[config.mk]
export PLATFORM = ihp-sg13g2
export DESIGN_NAME = fnd_sum_display
export DESIGN_NICKNAME = d
export VERILOG_FILES = /design/src/rtl/fnd_sum_display.sv
export SDC_FILE = /design/constraint.sdc
export NUM_CORES = 1
export LEC_CHECK = 0
export BUFFER_PORTS_ARGS = -buffer_cell sg13g2_buf_2
export CAP_MARGIN = 20
export CORE_ASPECT_RATIO = 1.75
export CORE_MARGIN = 20
export CORE_UTILIZATION = 37
export DETAILED_ROUTE_END_ITERATION = 7
export GPL_TIMING_DRIVEN = 0
export PLACE_DENSITY = 0.62
export SLEW_MARGIN = 25
export SYNTH_ARGS = -nofsm -noshare
export SYNTH_HDL_FRONTEND = slang
export SYNTH_SLANG_ARGS = --single-unit
export TNS_END_PERCENT = 20
[constraint.sdc]
create_clock -name i_clk -period 1.8 [get_ports i_clk]
set_input_delay 0.45 -clock i_clk [delete_from_list [all_inputs] [get_ports i_clk]]
set_output_delay 0.45 -clock i_clk [all_outputs]
set_load 0.1 [all_outputs]
[src/rtl/fnd_sum_display.sv]
// Captures a 5-bit adder result, converts it to BCD by sequential double-dabble and
// drives a 4-digit common-anode multiplexed 7-seg display. Option: LEADING_ZERO_BLANK_EN.
module fnd_sum_display #(
  parameter int SCAN_DIV = 100_000
) (
  input  logic       i_clk,
  input  logic       i_reset,
  input  logic       i_valid,
  input  logic [3:0] i_sum,
  input  logic       i_carry,
  output logic       o_busy,
  output logic [3:0] o_fnd_com,
  output logic [7:0] o_fnd_font
);

  localparam int CW = (SCAN_DIV > 1) ? $clog2(SCAN_DIV) : 1;
  localparam logic [CW-1:0] SCAN_LAST = CW'(SCAN_DIV - 1);

  typedef enum logic {S_IDLE, S_CONV} state_t;

  state_t         r_state;
  logic [12:0]    r_shift;   // {tens, ones, operand}
  logic [2:0]     r_iter;
  logic [3:0]     r_tens;
  logic [3:0]     r_ones;
  logic           r_busy;
  logic [CW-1:0]  r_scan_cnt;
  logic [1:0]     r_digit_idx;

  logic [12:0]    w_adj;
  logic [12:0]    w_next;
  logic [3:0]     w_com;
  logic [7:0]     w_font;

  function automatic logic [7:0] seg_of(input logic [3:0] d);
    case (d)
      4'd0:    seg_of = 8'hC0;
      4'd1:    seg_of = 8'hF9;
      4'd2:    seg_of = 8'hA4;
      4'd3:    seg_of = 8'hB0;
      4'd4:    seg_of = 8'h99;
      4'd5:    seg_of = 8'h92;
      4'd6:    seg_of = 8'h82;
      4'd7:    seg_of = 8'hF8;
      4'd8:    seg_of = 8'h80;
      4'd9:    seg_of = 8'h90;
      default: seg_of = 8'hFF;
    endcase
  endfunction

  // Add-3 correction on each BCD nibble, then shift the whole register left.
  always_comb begin
    w_adj = r_shift;
    if (r_shift[8:5] >= 4'd5)  w_adj[8:5]  = r_shift[8:5]  + 4'd3;
    if (r_shift[12:9] >= 4'd5) w_adj[12:9] = r_shift[12:9] + 4'd3;
    w_next = {w_adj[11:0], 1'b0};
  end

  always_ff @(posedge i_clk) begin
    if (i_reset) begin
      r_state <= S_IDLE;
      r_shift <= '0;
      r_iter  <= '0;
      r_tens  <= '0;
      r_ones  <= '0;
      r_busy  <= 1'b0;
    end else begin
      case (r_state)
        S_IDLE: begin
          if (i_valid) begin
            r_shift <= {8'h00, i_carry, i_sum};
            r_iter  <= '0;
            r_busy  <= 1'b1;
            r_state <= S_CONV;
          end
        end
        S_CONV: begin
          r_shift <= w_next;
          r_iter  <= r_iter + 3'd1;
          if (r_iter == 3'd4) begin
            r_tens  <= w_next[12:9];
            r_ones  <= w_next[8:5];
            r_busy  <= 1'b0;
            r_state <= S_IDLE;
          end
        end
        default: begin
          r_state <= S_IDLE;
          r_busy  <= 1'b0;
        end
      endcase
    end
  end

  // Free-running digit scan, independent of conversion activity.
  always_ff @(posedge i_clk) begin
    if (i_reset) begin
      r_scan_cnt  <= '0;
      r_digit_idx <= '0;
    end else if (r_scan_cnt == SCAN_LAST) begin
      r_scan_cnt  <= '0;
      r_digit_idx <= r_digit_idx + 2'd1;
    end else begin
      r_scan_cnt  <= r_scan_cnt + CW'(1);
    end
  end

  always_comb begin
    w_com  = 4'b1111;
    w_font = 8'hFF;
    case (r_digit_idx)
      2'd0: begin
        w_com  = 4'b1110;
        w_font = seg_of(r_ones);
      end
      2'd1: begin
        w_com  = 4'b1101;
`ifdef LEADING_ZERO_BLANK_EN
        w_font = (r_tens == 4'd0) ? 8'hFF : seg_of(r_tens);
`else
        w_font = seg_of(r_tens);
`endif
      end
      2'd2: w_com = 4'b1011;
      default: w_com = 4'b0111;
    endcase
  end

  assign o_busy     = r_busy;
  assign o_fnd_com  = w_com;
  assign o_fnd_font = w_font;

endmodule

# Yosys cells after proc, flatten, opt, wreduce, memory -nomap -nowiden
# Memories as Yosys holds them, arrays and structs flattened. A register that Yosys moved wholly into a read port is not among the register bits.
# Cells that the tools add are included.
totals:
  register_bits: 45
  mem_bits_ro: 224
  in_bits: 8
  out_inout_bits: 13
  n_memories: 2
classes:
  add_sub_neg: 5
  order_cmp: 2
  n_eq_ne: 6
  muxes: 18
  bitwise: 1
  reduce_logical: 4
memory_table:
  columns: ["name", "depth", "width", "read_ports", "rd_clocked_by_memory_dff", "wr", "line_no", "text"]
  rows:
  - ["(no name shown)", 16, 7, 1, 1, 0, "36", "case (d)"]
  - ["(no name shown)", 16, 7, 1, 1, 0, "36", null]
op_table:
  columns: ["cell", "n"]
  rows:
  - ["$pmux W13 S2", 1]
  - ["$mux W4", 5]
  - ["$add A17 B1 Y17 const B", 1]
  - ["$eq A17 B17 Y1 const B", 1]
  - ["$pmux W8 S2", 1]
  - ["$mux W13", 1]
  - ["$pmux W4 S3", 1]
  - ["$ge A4 B3 Y1 const B", 2]
  - ["$mux W3", 2]
  - ["$pmux W3 S2", 1]
  - ["$add A4 B2 Y4 const B", 1]
  - ["$mux W1", 4]
  - ["$pmux W1 S2", 2]
  - ["$reduce_and A2 Y1", 2]
  - ["$add A3 B1 Y3 const B", 1]
  - ["$add A3 B2 Y3 const B", 1]
  - ["$eq A3 B3 Y1 const B", 1]
  - ["$add A2 B1 Y2 const B", 1]
  - ["$eq A2 B1 Y1 const B", 1]
  - ["$eq A2 B2 Y1 const B", 1]
  - ["$logic_not A2 Y1", 1]
  - ["$ne A2 B1 Y1 const B", 1]
  - ["$ne A2 B2 Y1 const B", 1]
  - ["$reduce_or A2 Y1", 1]
  - ["$not A1 Y1", 1]

# Logic depth before layout (Yosys ltp)
# Gate-level depths: netlist (run 1).
logic_depth:
  ltp_word: 4
  ltp_mapped: 10

# Worst setup path before layout (run 1)
# Ideal clock, no wire load.
synth_timing:
  path_kind: "register to output"
  start: "register r_digit_idx[0]"
  end: "output o_fnd_font[2]"
  arrival_time_ns: 0.909
  t_required_ns: 1.350
  slack_ns: 0.441
  path_stages_with_launch: 4
  n_path_buf: 1
  cell_sequence: "dfrbpq_1 > buf_1 > mux2_1 > or2_1"
synth_via:
  elab_chain_cells: 2
synth_rtl:
  columns: ["item", "line_no", "text"]
  rows:
  - ["start: declaration", "28", "logic [1:0] r_digit_idx;"]
  - ["start signal: assignment", "102", "r_digit_idx <= r_digit_idx + 2'd1;"]
  - ["$eq A2 B1 Y1 or $logic_not A2 Y1 (tied branches)", "111", "case (r_digit_idx)"]
  - ["$pmux W8 S2 (*)", "111", null]
  - ["end: declaration", "13", "output logic [7:0] o_fnd_font"]
# Mark *: on every way between the ends. The rest lies on a longest branch, timed or not.

# Final worst setup path (run 1)
layout_timing:
  start: "register r_digit_idx[0]"
  end: "output o_fnd_font[5]"
# Same word-level chain as after synthesis.

==> key figures, run 1 <==
Run status
  – Status: finished, violations left
  – Failing checks: max-fanout violations

GRT
  – Total GRT Usage: 0.0502
  – First-pass GRT wire length: about 15 mm
  – Antenna violations before repair: 0
  – Number of global-route vias before repair: roughly 2500
  – Grt ovf: 0
  – Largest net degree at the start of global routing: 17

Setup path
  – Critical path launch point type: flip-flop
  – CP Capture Type: primary output
  – Worst EP arrival: about 1.2 ns
  – Reg2Reg Launch Point: r_state$_SDFF_PP0_
  – CP Max Fanout: 8
  – R2R depth: 12
  – Reg2reg setup slack: roughly 0.17 ns
  – Worst EP required: 1.35 ns
  – Crit Path Category: flip-flop to primary output

Floorplanning
  – IO Count: 21
  – Starting Density: 0.384
  – Tap cells: 0
  – Core area: 0.0148 mm2
  – Die height: between 200 and 250 um
  – Die Width: approximately 130 um
  – Row cnt: between 40 and 50
  – Die Area: 0.0272 mm2

Route
  – DRC viols: 0
  – Routed vias: ~2500
  – Antenna viol nets, final: 0
  – First-pass DRT Iterations: 4
  – Wirelength, routed: approximately 9.2 mm
  – Iter 0 DRT Violations: just under 200
  – Vias/cell: roughly 5.5
  – Wire length per cell: ~20 um

Pwr
  – Clock Power Share: 0.489
  – Logic pwr share: 0.027
  – Total power: around 3.7 mW
  – Pwr Density: between 500 and 600 mW/mm2
  – Int Pwr: approximately 3.2 mW
  – Worst VDD drop: 5.42 mV
  – Switch Pwr: roughly 0.56 mW
  – Sw Ratio: 0.151
  – Part of the power in registers: 0.485
  – LEAKAGE: around 500 nW

Logic synthesis
  – FF+latch count, synth: 59
  – Mux share of post-synthesis cell area: 0.0639
  – Xor-xnor portion of the synthesized cell area: 0.0537
  – Synth unique cells: 30
  – Main combinational cell family by area after synthesis: simple AND/OR/NAND/NOR gates
  – Synthesized instance count: between 300 and 400
  – Post-synthesis compound-gate area fraction: 0.0959
  – Yosys warning count: 1
  – Post-synthesis simple-gate area fraction: 0.232
  – Post-Syn Area: between 0.005 and 0.006 mm2
  – Register area share after synthesis: 0.509
  – Avg Cell Area, Syn: between 15 and 20 um2

Timing
  – Slew margin rel.: 0.872
  – Fmax: just under 0.6 GHz
  – Final Cycle Share: 0.937
  – Clock Skew: 0.00567 ns
  – Slew Viols, Final: 0
  – Max-fanout violation count: 1
  – Tightest Pin Transition: ~0.32 ns
  – Tmin final: 1.69 ns
  – Setup TNS: 0 ns
  – RSZ-0062 raised after global routing: no
  – Final Hold Viols: 0
  – Final setup viols: 0

Clocking
  – Number of CTS-inserted buffers: 17
  – Root buf cell: buf_8
  – Worst skew pair latency: between 0.2 and 0.3 ns
  – Clock sinks: 59
  – Cts hold-fix bufs: 0
  – CTS tree: built
  – CTS clk-pin slew, worst paths: about 0.030 ns
  – CTS H-tree depth: 4
  – Max clock buf depth: 2

Place
  – Placement Cell Area: between 0.006 and 0.007 mm2
  – GPL Wtd Cong: 0.501
  – Post-DP HPWL: roughly 7.0 mm
  – # port buffers: 17

Layout
  – Nets: between 400 and 500
  – Design area: 0.00721 mm2
  – Layout cell share with drive strength beyond 1: 0.105
  – Diodes inserted: 0
  – P&R area growth vs syn: 27.0%

Worst hold path
  – Hold Startpoint: o_busy$_SDFFE_PP0P_
  – HP Class: flip-flop to flip-flop
  – WHS Endpoint: o_busy$_SDFFE_PP0P_
  – Hold path cells: 2

Flow run
  – Max-Cap Viols: 0
==> layer usage <==
layer   track usage  wire, um  vias up
Metal1            -         -     1372
Metal2        0.141      5520     1057
Metal3       0.0663      3430       58
Metal4      0.00257       266        2
Metal5            0        14        -
==> power by group through the flow <==
stage / registers (mW) / clock network [mW] / logic [mW]
2_1_floorplan: 1.82 / 0 / 0.0669
3_3_place_gp: 1.82 / 0 / 0.0918
3_5_place_dp: 1.82 / 0 / 0.0981
4_1_cts: 1.80 / 1.85 / 0.0984
5_1_grt: 1.80 / 1.92 / 0.112
6_report: 1.80 / 1.82 / 0.0995
==> cell usage in the layout, fill, tap and decap left out <==
master and instances:
and2_1 9, a22oi_1 2, nor2_2 1, nor4_1 2
a221oi_1 1, mux2_1 20, nor2_1 36, or2_1 13
nand2b_1 6, inv_1 18, nand3b_1 4, and3_1 5
or3_1 3, a21o_1 5, buf_4 3, xor2_1 14
nor2b_1 1, tiehi 60, a21oi_1 26, o21ai_1 23
buf_2 22, dfrbpq_1 59, and4_1 3, buf_16 16
buf_1 29, nand2_2 1, nor3_1 9, nand3_1 18
xnor2_1 7, nand4_1 8, buf_8 3, nand2b_2 2
nand2_1 27
==> worst max-delay path: stages, from the launching register on <==
cell,delay (ns)
dfrbpq_1,0.22
buf_1,0.14
buf_2,0.16
mux2_1,0.18
or2_1,0.10
buf_4,0.14
==> worst max path at each step <==
stage / startpoint / end / slack (ns) / cells after the start
after detailed placement: r_state$_SDFF_PP0_ / flip-flop / -0.08 / 10
after global routing: r_digit_idx[0]$_SDFFE_PP0P_ / o_fnd_font[4] / 0.02 / 5
after CTS: r_digit_idx[0]$_SDFFE_PP0P_ / o_fnd_font[4] / 0.03 / 5
after global placement: i_reset / flip-flop / 0.33 / 7
after floorplan: r_digit_idx[0]$_SDFFE_PP0P_ / o_fnd_font[2] / 0.44 / 3
final: r_digit_idx[0]$_SDFFE_PP0P_ / o_fnd_font[5] / 0.11 / 5
==> cell type report <==
type / count / area (um2)
Buffer: 19 / 178
Clock buffer: 17 / 749
Clock inverter: 5 / 27.2
Fill cell: 866 / 7580
Inverter: 13 / 70.8
Multi-Input combinational cell: 246 / 2530
Sequential cell: 59 / 2890
Tie cell: 60 / 435
Timing Repair Buffer: 37 / 323
==> cell usage after synthesis, drive strengths merged <==
cell type  count  area [um2]
xnor2          7         102
tiehi          1        7.26
dfrbpq        59        2890
nor4           2        21.8
nand2b         8        83.5
a221oi         1        14.5
and2           9        81.6
nor2b          1        9.07
or3            3        38.1
mux2          20         363
a21o           5        63.5
inv           13        70.8
or2           13         118
nor2          37         272
nor3           9        81.6
nand2         28         203
o21ai         23         209
nand3         18         163
nand4          8        87.1
a21oi         26         236
buf           19         178
xor2          14         203
a22oi          2        21.7
and4           3        43.5
nand3b         4        50.8
and3           5        63.5
==> per-stage QoR <==
stage	utilization	hold WS, ns	setup slack, ns	cells
after CTS	0.482	0.285	0.0299	449
final	0.487	0.282	0.113	456
after floorplan	-	0.273	0.441	397
after global routing	0.487	0.309	0.0186	456
after detailed placement	0.429	0.279	-0.0776	426
after global placement	0.423	0.278	0.327	414
==> kinds of logic (layout without fill, tap and decap cells) <==
| kind of cell | Yosys count | after routing |
|---|---|---|
| compound gates | 57 | 57 |
| xor+xnor | 21 | 21 |
| buf+inv | 32 | 91 |
| flops | 59 | 59 |
| mux | 20 | 20 |
| other cells | 1 | 60 |
| simple gates | 148 | 148 |
==> what timing repair did <==
action / 4_1_cts / 5_1_grt
gates resized for setup: 2 / 3
pin swaps: 3 / 3
endpoints found under the setup margin: 8 / 9
setup buffers: 1 / 7
gates cloned: 0 / 0
Note: power is estimated with default switching activity, not from simulation.
==> run 2, diff against run 1 <==
--- a/config.mk
+++ b/config.mk
@@ -12,6 +12,7 @@
 export CORE_UTILIZATION = 37
 export DETAILED_ROUTE_END_ITERATION = 7
 export GPL_TIMING_DRIVEN = 0
+export MAX_ROUTING_LAYER = Metal4
 export PLACE_DENSITY = 0.62
 export SLEW_MARGIN = 25
 export SYNTH_ARGS = -nofsm -noshare
==> run 2 against run 1 <==
Effect of this change:
- the flow still finishes with violations (max-fanout violations)
- global-route usage rose by 1.9 points
- worst setup slack better by 0.019 ns
- power is essentially flat
==> key figures, run 2 (synthesis gave the netlist of run 1 again) <==
GRT
  – Grt ovf: 0 (unchanged)
  – Largest net degree at the start of global routing: 17 (unchanged)
  – First-pass GRT wire length: 14.9 mm (about the same)
  – Total GRT Usage: 0.0694 (was 0.0502)
  – Number of global-route vias before repair: 2471 (was 2466)
  – Antenna violations before repair: 0 (unchanged)

Place
  – GPL Wtd Cong: 0.618 (was 0.501)
  – Placement Cell Area: 0.00634 mm2 (unchanged)
  – # port buffers: 17 (unchanged)
  – Setup WS pre-CTS: -0.0776 ns (unchanged)
  – Post-DP HPWL: 7.00 mm (unchanged)
  – Placed cell count: 426 (unchanged)

Setup path
  – Worst EP arrival: 1.22 ns (was 1.24 ns)
  – CP Capture Type: primary output (unchanged)
  – R2R depth: 11 (was 12)
  – Worst EP required: 1.35 ns (about the same)
  – CP Max Fanout: 8 (unchanged)
  – Reg2Reg Launch Point: r_state$_SDFF_PP0_ (unchanged)
  – Crit Path Category: flip-flop to primary output (unchanged)
  – Critical path launch point type: flip-flop (unchanged)
  – Reg2reg setup slack: 0.16 ns (was 0.17 ns)

Pwr
  – Pwr Density: 516 mW/mm2 (about the same)
  – Logic pwr share: 0.027 (about the same)
  – Sw Ratio: 0.151 (about the same)
  – Int Pwr: 3.16 mW (about the same)
  – Clock Power Share: 0.489 (about the same)
  – LEAKAGE: 511 nW (about the same)
  – Switch Pwr: 0.563 mW (was 0.562 mW)
  – Part of the power in registers: 0.484 (was 0.485)
  – Total power: 3.72 mW (about the same)
  – Worst VDD drop: 5.42 mV (about the same)

Floorplanning
  – IO Count: 21 (unchanged)
  – Core area: 0.0148 mm2 (unchanged)
  – Die Width: 134 um (unchanged)
  – Row cnt: 42 (unchanged)
  – Starting Density: 0.384 (unchanged)
  – Die height: 204 um (unchanged)
  – Die Area: 0.0272 mm2 (unchanged)
  – Tap cells: 0 (unchanged)

Clocking
  – Max clock buf depth: 2 (unchanged)
  – Number of CTS-inserted buffers: 17 (unchanged)
  – Clock sinks: 59 (unchanged)
  – CTS clk-pin slew, worst paths: 0.03 ns (about the same)
  – CTS H-tree depth: 4 (unchanged)
  – Worst skew pair latency: 0.31 ns (was 0.29 ns)
  – Root buf cell: buf_8 (unchanged)
  – CTS tree: built (unchanged)

Route
  – Wire length per cell: 20.2 um (about the same)
  – Antenna viol nets, final: 0 (unchanged)
  – Wirelength, routed: 9.20 mm (was 9.23 mm)
  – Routed vias: 2508 (was 2489)
  – First-pass DRT Iterations: 4 (unchanged)
  – DRC viols: 0 (unchanged)
  – Vias/cell: 5.50 (was 5.46)
  – Iter 0 DRT Violations: 207 (was 195)

Timing
  – Tightest Pin Transition: 0.331 ns (was 0.320 ns)
  – Setup TNS: 0 ns (unchanged)
  – Final hold slack: 0.282 ns (about the same)
  – Final Cycle Share: 0.926 (was 0.937)
  – Final Hold Viols: 0 (unchanged)
  – Fmax: 0.600 GHz (was 0.593 GHz)
  – Tmin final: 1.67 ns (was 1.69 ns)
  – Clock Skew: 0.0278 ns (was 0.00567 ns)
  – Final worst slack: 0.133 ns (was 0.113 ns)
  – Max-fanout violation count: 1 (unchanged)
  – RSZ-0062 raised after global routing: no (unchanged)
  – Slew margin rel.: 0.868 (was 0.872)
  – Final setup viols: 0 (unchanged)
  – Slew Viols, Final: 0 (unchanged)

Layout
  – Most frequent cells in the layout: tiehi, dfrbpq_1, nor2_1 (unchanged)
  – Final std cells w/o fill: 456 (unchanged)
  – Commonest non-fill, non-tap cell in the layout: tiehi (unchanged)
  – Nets: 461 (unchanged)
  – Design area: 0.00721 mm2 (about the same)
  – Util after Layout: 0.488 (was 0.487)
  – P&R area growth vs syn: 27.1% (was 27.0%)
  – Layout cell share with drive strength beyond 1: 0.105 (unchanged)
  – Diodes inserted: 0 (unchanged)

Run status
  – Failing checks: max-fanout violations (unchanged)
  – Status: finished, violations left (unchanged)

Flow run
  – Max-Cap Viols: 0 (unchanged)

Worst hold path
  – HP Class: flip-flop to flip-flop (unchanged)
  – WHS Endpoint: o_busy$_SDFFE_PP0P_ (unchanged)
  – Hold path cells: 2 (unchanged)
  – Hold Startpoint: o_busy$_SDFFE_PP0P_ (unchanged)
==> run 2: power by group through the flow <==
stage / clock, mW / sequential (mW) / combinational, mW
after floorplan: 0 / 1.82 / 0.0669
after global placement: 0 / 1.82 / 0.0918
after detailed placement: 0 / 1.82 / 0.0981
after CTS: 1.85 / 1.80 / 0.0984
after global routing: 1.92 / 1.80 / 0.112
final: 1.82 / 1.80 / 0.0994
==> run 2: per-layer routing <==
| layer | share of wire | up-vias | track usage | wire, um |
|---|---|---|---|---|
| Metal5 | 0 | - | - | 0 |
| Metal4 | 0.039 | 0 | 0.00257 | 363 |
| Metal3 | 0.37 | 81 | 0.0658 | 3440 |
| Metal2 | 0.59 | 1057 | 0.141 | 5390 |
| Metal1 | - | 1370 | - | - |
==> run 2: how the worst max path moves through the flow <==
stage | end | slack, ns | startpoint
2_1_floorplan | o_fnd_font[2] | 0.44 | r_digit_idx[0]$_SDFFE_PP0P_
3_3_place_gp | flip-flop | 0.33 | i_reset
3_5_place_dp | flip-flop | -0.08 | r_state$_SDFF_PP0_
4_1_cts | o_fnd_font[4] | 0.03 | r_digit_idx[0]$_SDFFE_PP0P_
5_1_grt | o_fnd_font[4] | 0.02 | r_digit_idx[0]$_SDFFE_PP0P_
6_report | o_fnd_font[5] | 0.13 | r_digit_idx[0]$_SDFFE_PP0P_
==> run 2: final cells by class <==
type,count,area [um2]
fill,866,7570
tie,60,435
inverter,13,70.8
buffer,19,178
clock buffer,17,749
timing repair buffer,37,328
multi-input combinational,246,2530
clock inverter,5,27.2
sequential,59,2890
==> run 2: timing repair <==
item / in CTS / in global routing
setup buffers: 1 / 7
resized for setup: 2 / 4
pin swaps: 3 / 3
setup endpoints to repair: 8 / 9
hold buffers: 0 / 0
==> run 2: worst max-delay path: stages, from the launching register on <==
cell,delay (ns)
dfrbpq_1,0.22
buf_1,0.14
buf_4,0.15
mux2_1,0.16
or2_1,0.10
buf_4,0.14
==> run 3, diff against run 2 <==
--- a/config.mk
+++ b/config.mk
@@ -7,7 +7,6 @@
 export LEC_CHECK = 0
 export BUFFER_PORTS_ARGS = -buffer_cell sg13g2_buf_2
 export CAP_MARGIN = 20
-export CORE_ASPECT_RATIO = 1.75
 export CORE_MARGIN = 20
 export CORE_UTILIZATION = 37
 export DETAILED_ROUTE_END_ITERATION = 7
==> run 3 against run 2 <==
Effect of this change:
- global-route usage fell by 0.30 points
- largest power group is now sequential cells
- clock skew fell by 0.022 ns
- via count fell by 2.9%
- wire length fell by 5.2%
- highest routed layer unchanged
- the run still ends with max-fanout violations unresolved
- count of clock-buffer cells in the layout did not move
- clock power fell by 42%
- critical path depth did not move
==> key figures, run 3 (synthesis gave the netlist of run 1 again) <==
Run status
  – Status: finished, violations left (unchanged)
  – Failing checks: max-fanout violations (unchanged)

Floorplanning
  – Starting Density: 0.380 (was 0.384)
  – IO Count: 21 (unchanged)
  – Die Area: 0.0268 mm2 (was 0.0272 mm2)
  – Core area: 0.0149 mm2 (was 0.0148 mm2)
  – Die Width: 164 um (was 134 um)
  – Die height: 164 um (was 204 um)
  – Row cnt: 32 (was 42)
  – Tap cells: 0 (unchanged)

Route
  – Antenna viol nets, final: 0 (unchanged)
  – Iter 0 DRT Violations: 84 (was 207)
  – First-pass DRT Iterations: 4 (unchanged)
  – Routed vias: 2435 (was 2508)
  – Vias/cell: 5.35 (was 5.50)
  – Wirelength, routed: 8.72 mm (was 9.20 mm)
  – DRC viols: 0 (unchanged)
  – Wire length per cell: 19.2 um (was 20.2 um)

Timing
  – Final Cycle Share: 0.944 (was 0.926)
  – Slew margin rel.: 0.880 (was 0.868)
  – Tmin final: 1.70 ns (was 1.67 ns)
  – Final setup viols: 0 (unchanged)
  – RSZ-0062 raised after global routing: yes (was no)
  – Tightest Pin Transition: 0.302 ns (was 0.331 ns)
  – Setup TNS: 0 ns (unchanged)
  – Max-fanout violation count: 1 (unchanged)
  – Final Hold Viols: 0 (unchanged)
  – Slew Viols, Final: 0 (unchanged)
  – Clock Skew: 0.00625 ns (was 0.0278 ns)
  – Fmax: 0.588 GHz (was 0.600 GHz)

Clocking
  – Number of CTS-inserted buffers: 17 (unchanged)
  – Root buf cell: buf_4 (was buf_8)
  – Max clock buf depth: 2 (unchanged)
  – Worst skew pair latency: 0.33 ns (was 0.31 ns)
  – CTS tree: built (unchanged)
  – CTS H-tree depth: 4 (unchanged)
  – CTS clk-pin slew, worst paths: 0.03 ns (about the same)
  – Clock sinks: 59 (unchanged)

GRT
  – First-pass GRT wire length: 14.4 mm (was 14.9 mm)
  – Grt ovf: 0 (unchanged)
  – Largest net degree at the start of global routing: 17 (unchanged)
  – Total GRT Usage: 0.0664 (was 0.0694)
  – Number of global-route vias before repair: 2533 (was 2471)
  – Antenna violations before repair: 0 (unchanged)

Flow run
  – Max-Cap Viols: 0 (unchanged)

Place
  – Post-DP HPWL: 6.65 mm (was 7.00 mm)
  – GPL Wtd Cong: 0.583 (was 0.618)
  – # port buffers: 17 (unchanged)
  – Placed cell count: 426 (unchanged)

Layout
  – Diodes inserted: 0 (unchanged)
  – Layout cell share with drive strength beyond 1: 0.103 (was 0.105)
  – Nets: 460 (was 461)
  – Util after Layout: 0.458 (was 0.488)
  – Final std cells w/o fill: 455 (was 456)
  – Most frequent cells in the layout: tiehi, dfrbpq_1, nor2_1 (unchanged)
  – P&R area growth vs syn: 20.5% (was 27.1%)
  – Fillers: 902 (was 866)
  – Commonest non-fill, non-tap cell in the layout: tiehi (unchanged)

Pwr
  – Part of the power in registers: 0.612 (was 0.484)
  – Worst VDD drop: 7.03 mV (was 5.42 mV)
  – Int Pwr: 2.50 mW (was 3.16 mW)
  – Clock Power Share: 0.355 (was 0.489)
  – Sw Ratio: 0.151 (about the same)
  – Logic pwr share: 0.033 (was 0.027)
  – LEAKAGE: 533 nW (was 511 nW)
  – Switch Pwr: 0.446 mW (was 0.563 mW)
  – Pwr Density: 431 mW/mm2 (was 516 mW/mm2)
  – Total power: 2.95 mW (was 3.72 mW)

Setup path
  – Crit Path Category: flip-flop to primary output (unchanged)
  – Worst EP required: 1.35 ns (about the same)
  – CP Capture Type: primary output (unchanged)
  – Worst EP arrival: 1.25 ns (was 1.22 ns)
  – Critical path launch point type: flip-flop (unchanged)
  – CP Max Fanout: 8 (unchanged)

Worst hold path
  – HP Class: flip-flop to flip-flop (unchanged)
run 3: cell types whose count changed in the layout (fill, tap and decap cells not counted):
cell | before | now
buf_8 | 3 | 18
nand2_1 | 27 | 28
buf_16 | 16 | 0
buf_1 | 29 | 28
buf_2 | 21 | 22
nand2_2 | 1 | 0
run 3: worst paths after layout:
check / startpoint / to / slack, ns / depth (start not counted)
worst max register to register: r_state$_SDFF_PP0_ / flip-flop / 0.17 / 11
worst min-delay path: o_busy$_SDFFE_PP0P_ / o_busy$_SDFFE_PP0P_ / 0.28 / 2
worst max-delay path: r_digit_idx[0]$_SDFFE_PP0P_ / o_fnd_font[4] / 0.10 / 5
worst min register to register: o_busy$_SDFFE_PP0P_ / o_busy$_SDFFE_PP0P_ / 0.28 / 2
run 3: area by class of cell:
| cell class | count | area (um2) | share of cell area |
|---|---|---|---|
| clock inverter | 5 | 27.2 | 0.00398 |
| multi-input combinational | 246 | 2530 | 0.370 |
| inverter | 13 | 70.8 | 0.0103 |
| sequential | 59 | 2890 | 0.423 |
| timing repair buffer | 36 | 316 | 0.0462 |
| clock buffer | 17 | 392 | 0.0573 |
| buffer | 19 | 178 | 0.0260 |
| tie | 60 | 435 | 0.0637 |
run 3: worst max-delay path, cell delays in order, from the launching register on:
cell	delay, ns
dfrbpq_1	0.22
buf_1	0.13
buf_2	0.15
mux2_1	0.18
or2_1	0.10
buf_4	0.14
run 3: metal layers:
| layer | routed length [um] | GRT usage | vias up |
|---|---|---|---|
| Metal1 | - | - | 1371 |
| Metal2 | 4550 | 0.117 | 1035 |
| Metal3 | 4000 | 0.0790 | 29 |
| Metal4 | 176 | 0 | 0 |
| Metal5 | 0 | - | - |
run 3: power groups by stage:
stage               Combinational, mW  Clock (mW)  Sequential [mW]
floorplan                      0.0669           0             1.82
global placement               0.0915           0             1.82
detailed placement             0.0970           0             1.82
CTS                            0.0974        1.08             1.80
global route                    0.112        1.13             1.80
finish                         0.0979        1.05             1.80
run 3: what timing repair did:
action | 4_1_cts | 5_1_grt
setup buffers | 3 | 4
hold buffers | 0 | 0
hold endpoints to repair | 0 | 0
setup endpoints to repair | 9 | 9
pin swaps | 2 | 1
gates resized for setup | 1 | 3
run 3: metrics by stage:
stage                     area (um2)  setup slack (ns)  hold slack (ns)
after floorplan                 6100             0.441            0.273
after global placement          6260             0.324            0.279
after detailed placement        6340           -0.0933            0.279
after CTS                       6800            0.0177            0.286
after global routing            6840         -0.000767            0.309
final                           6840             0.100            0.284
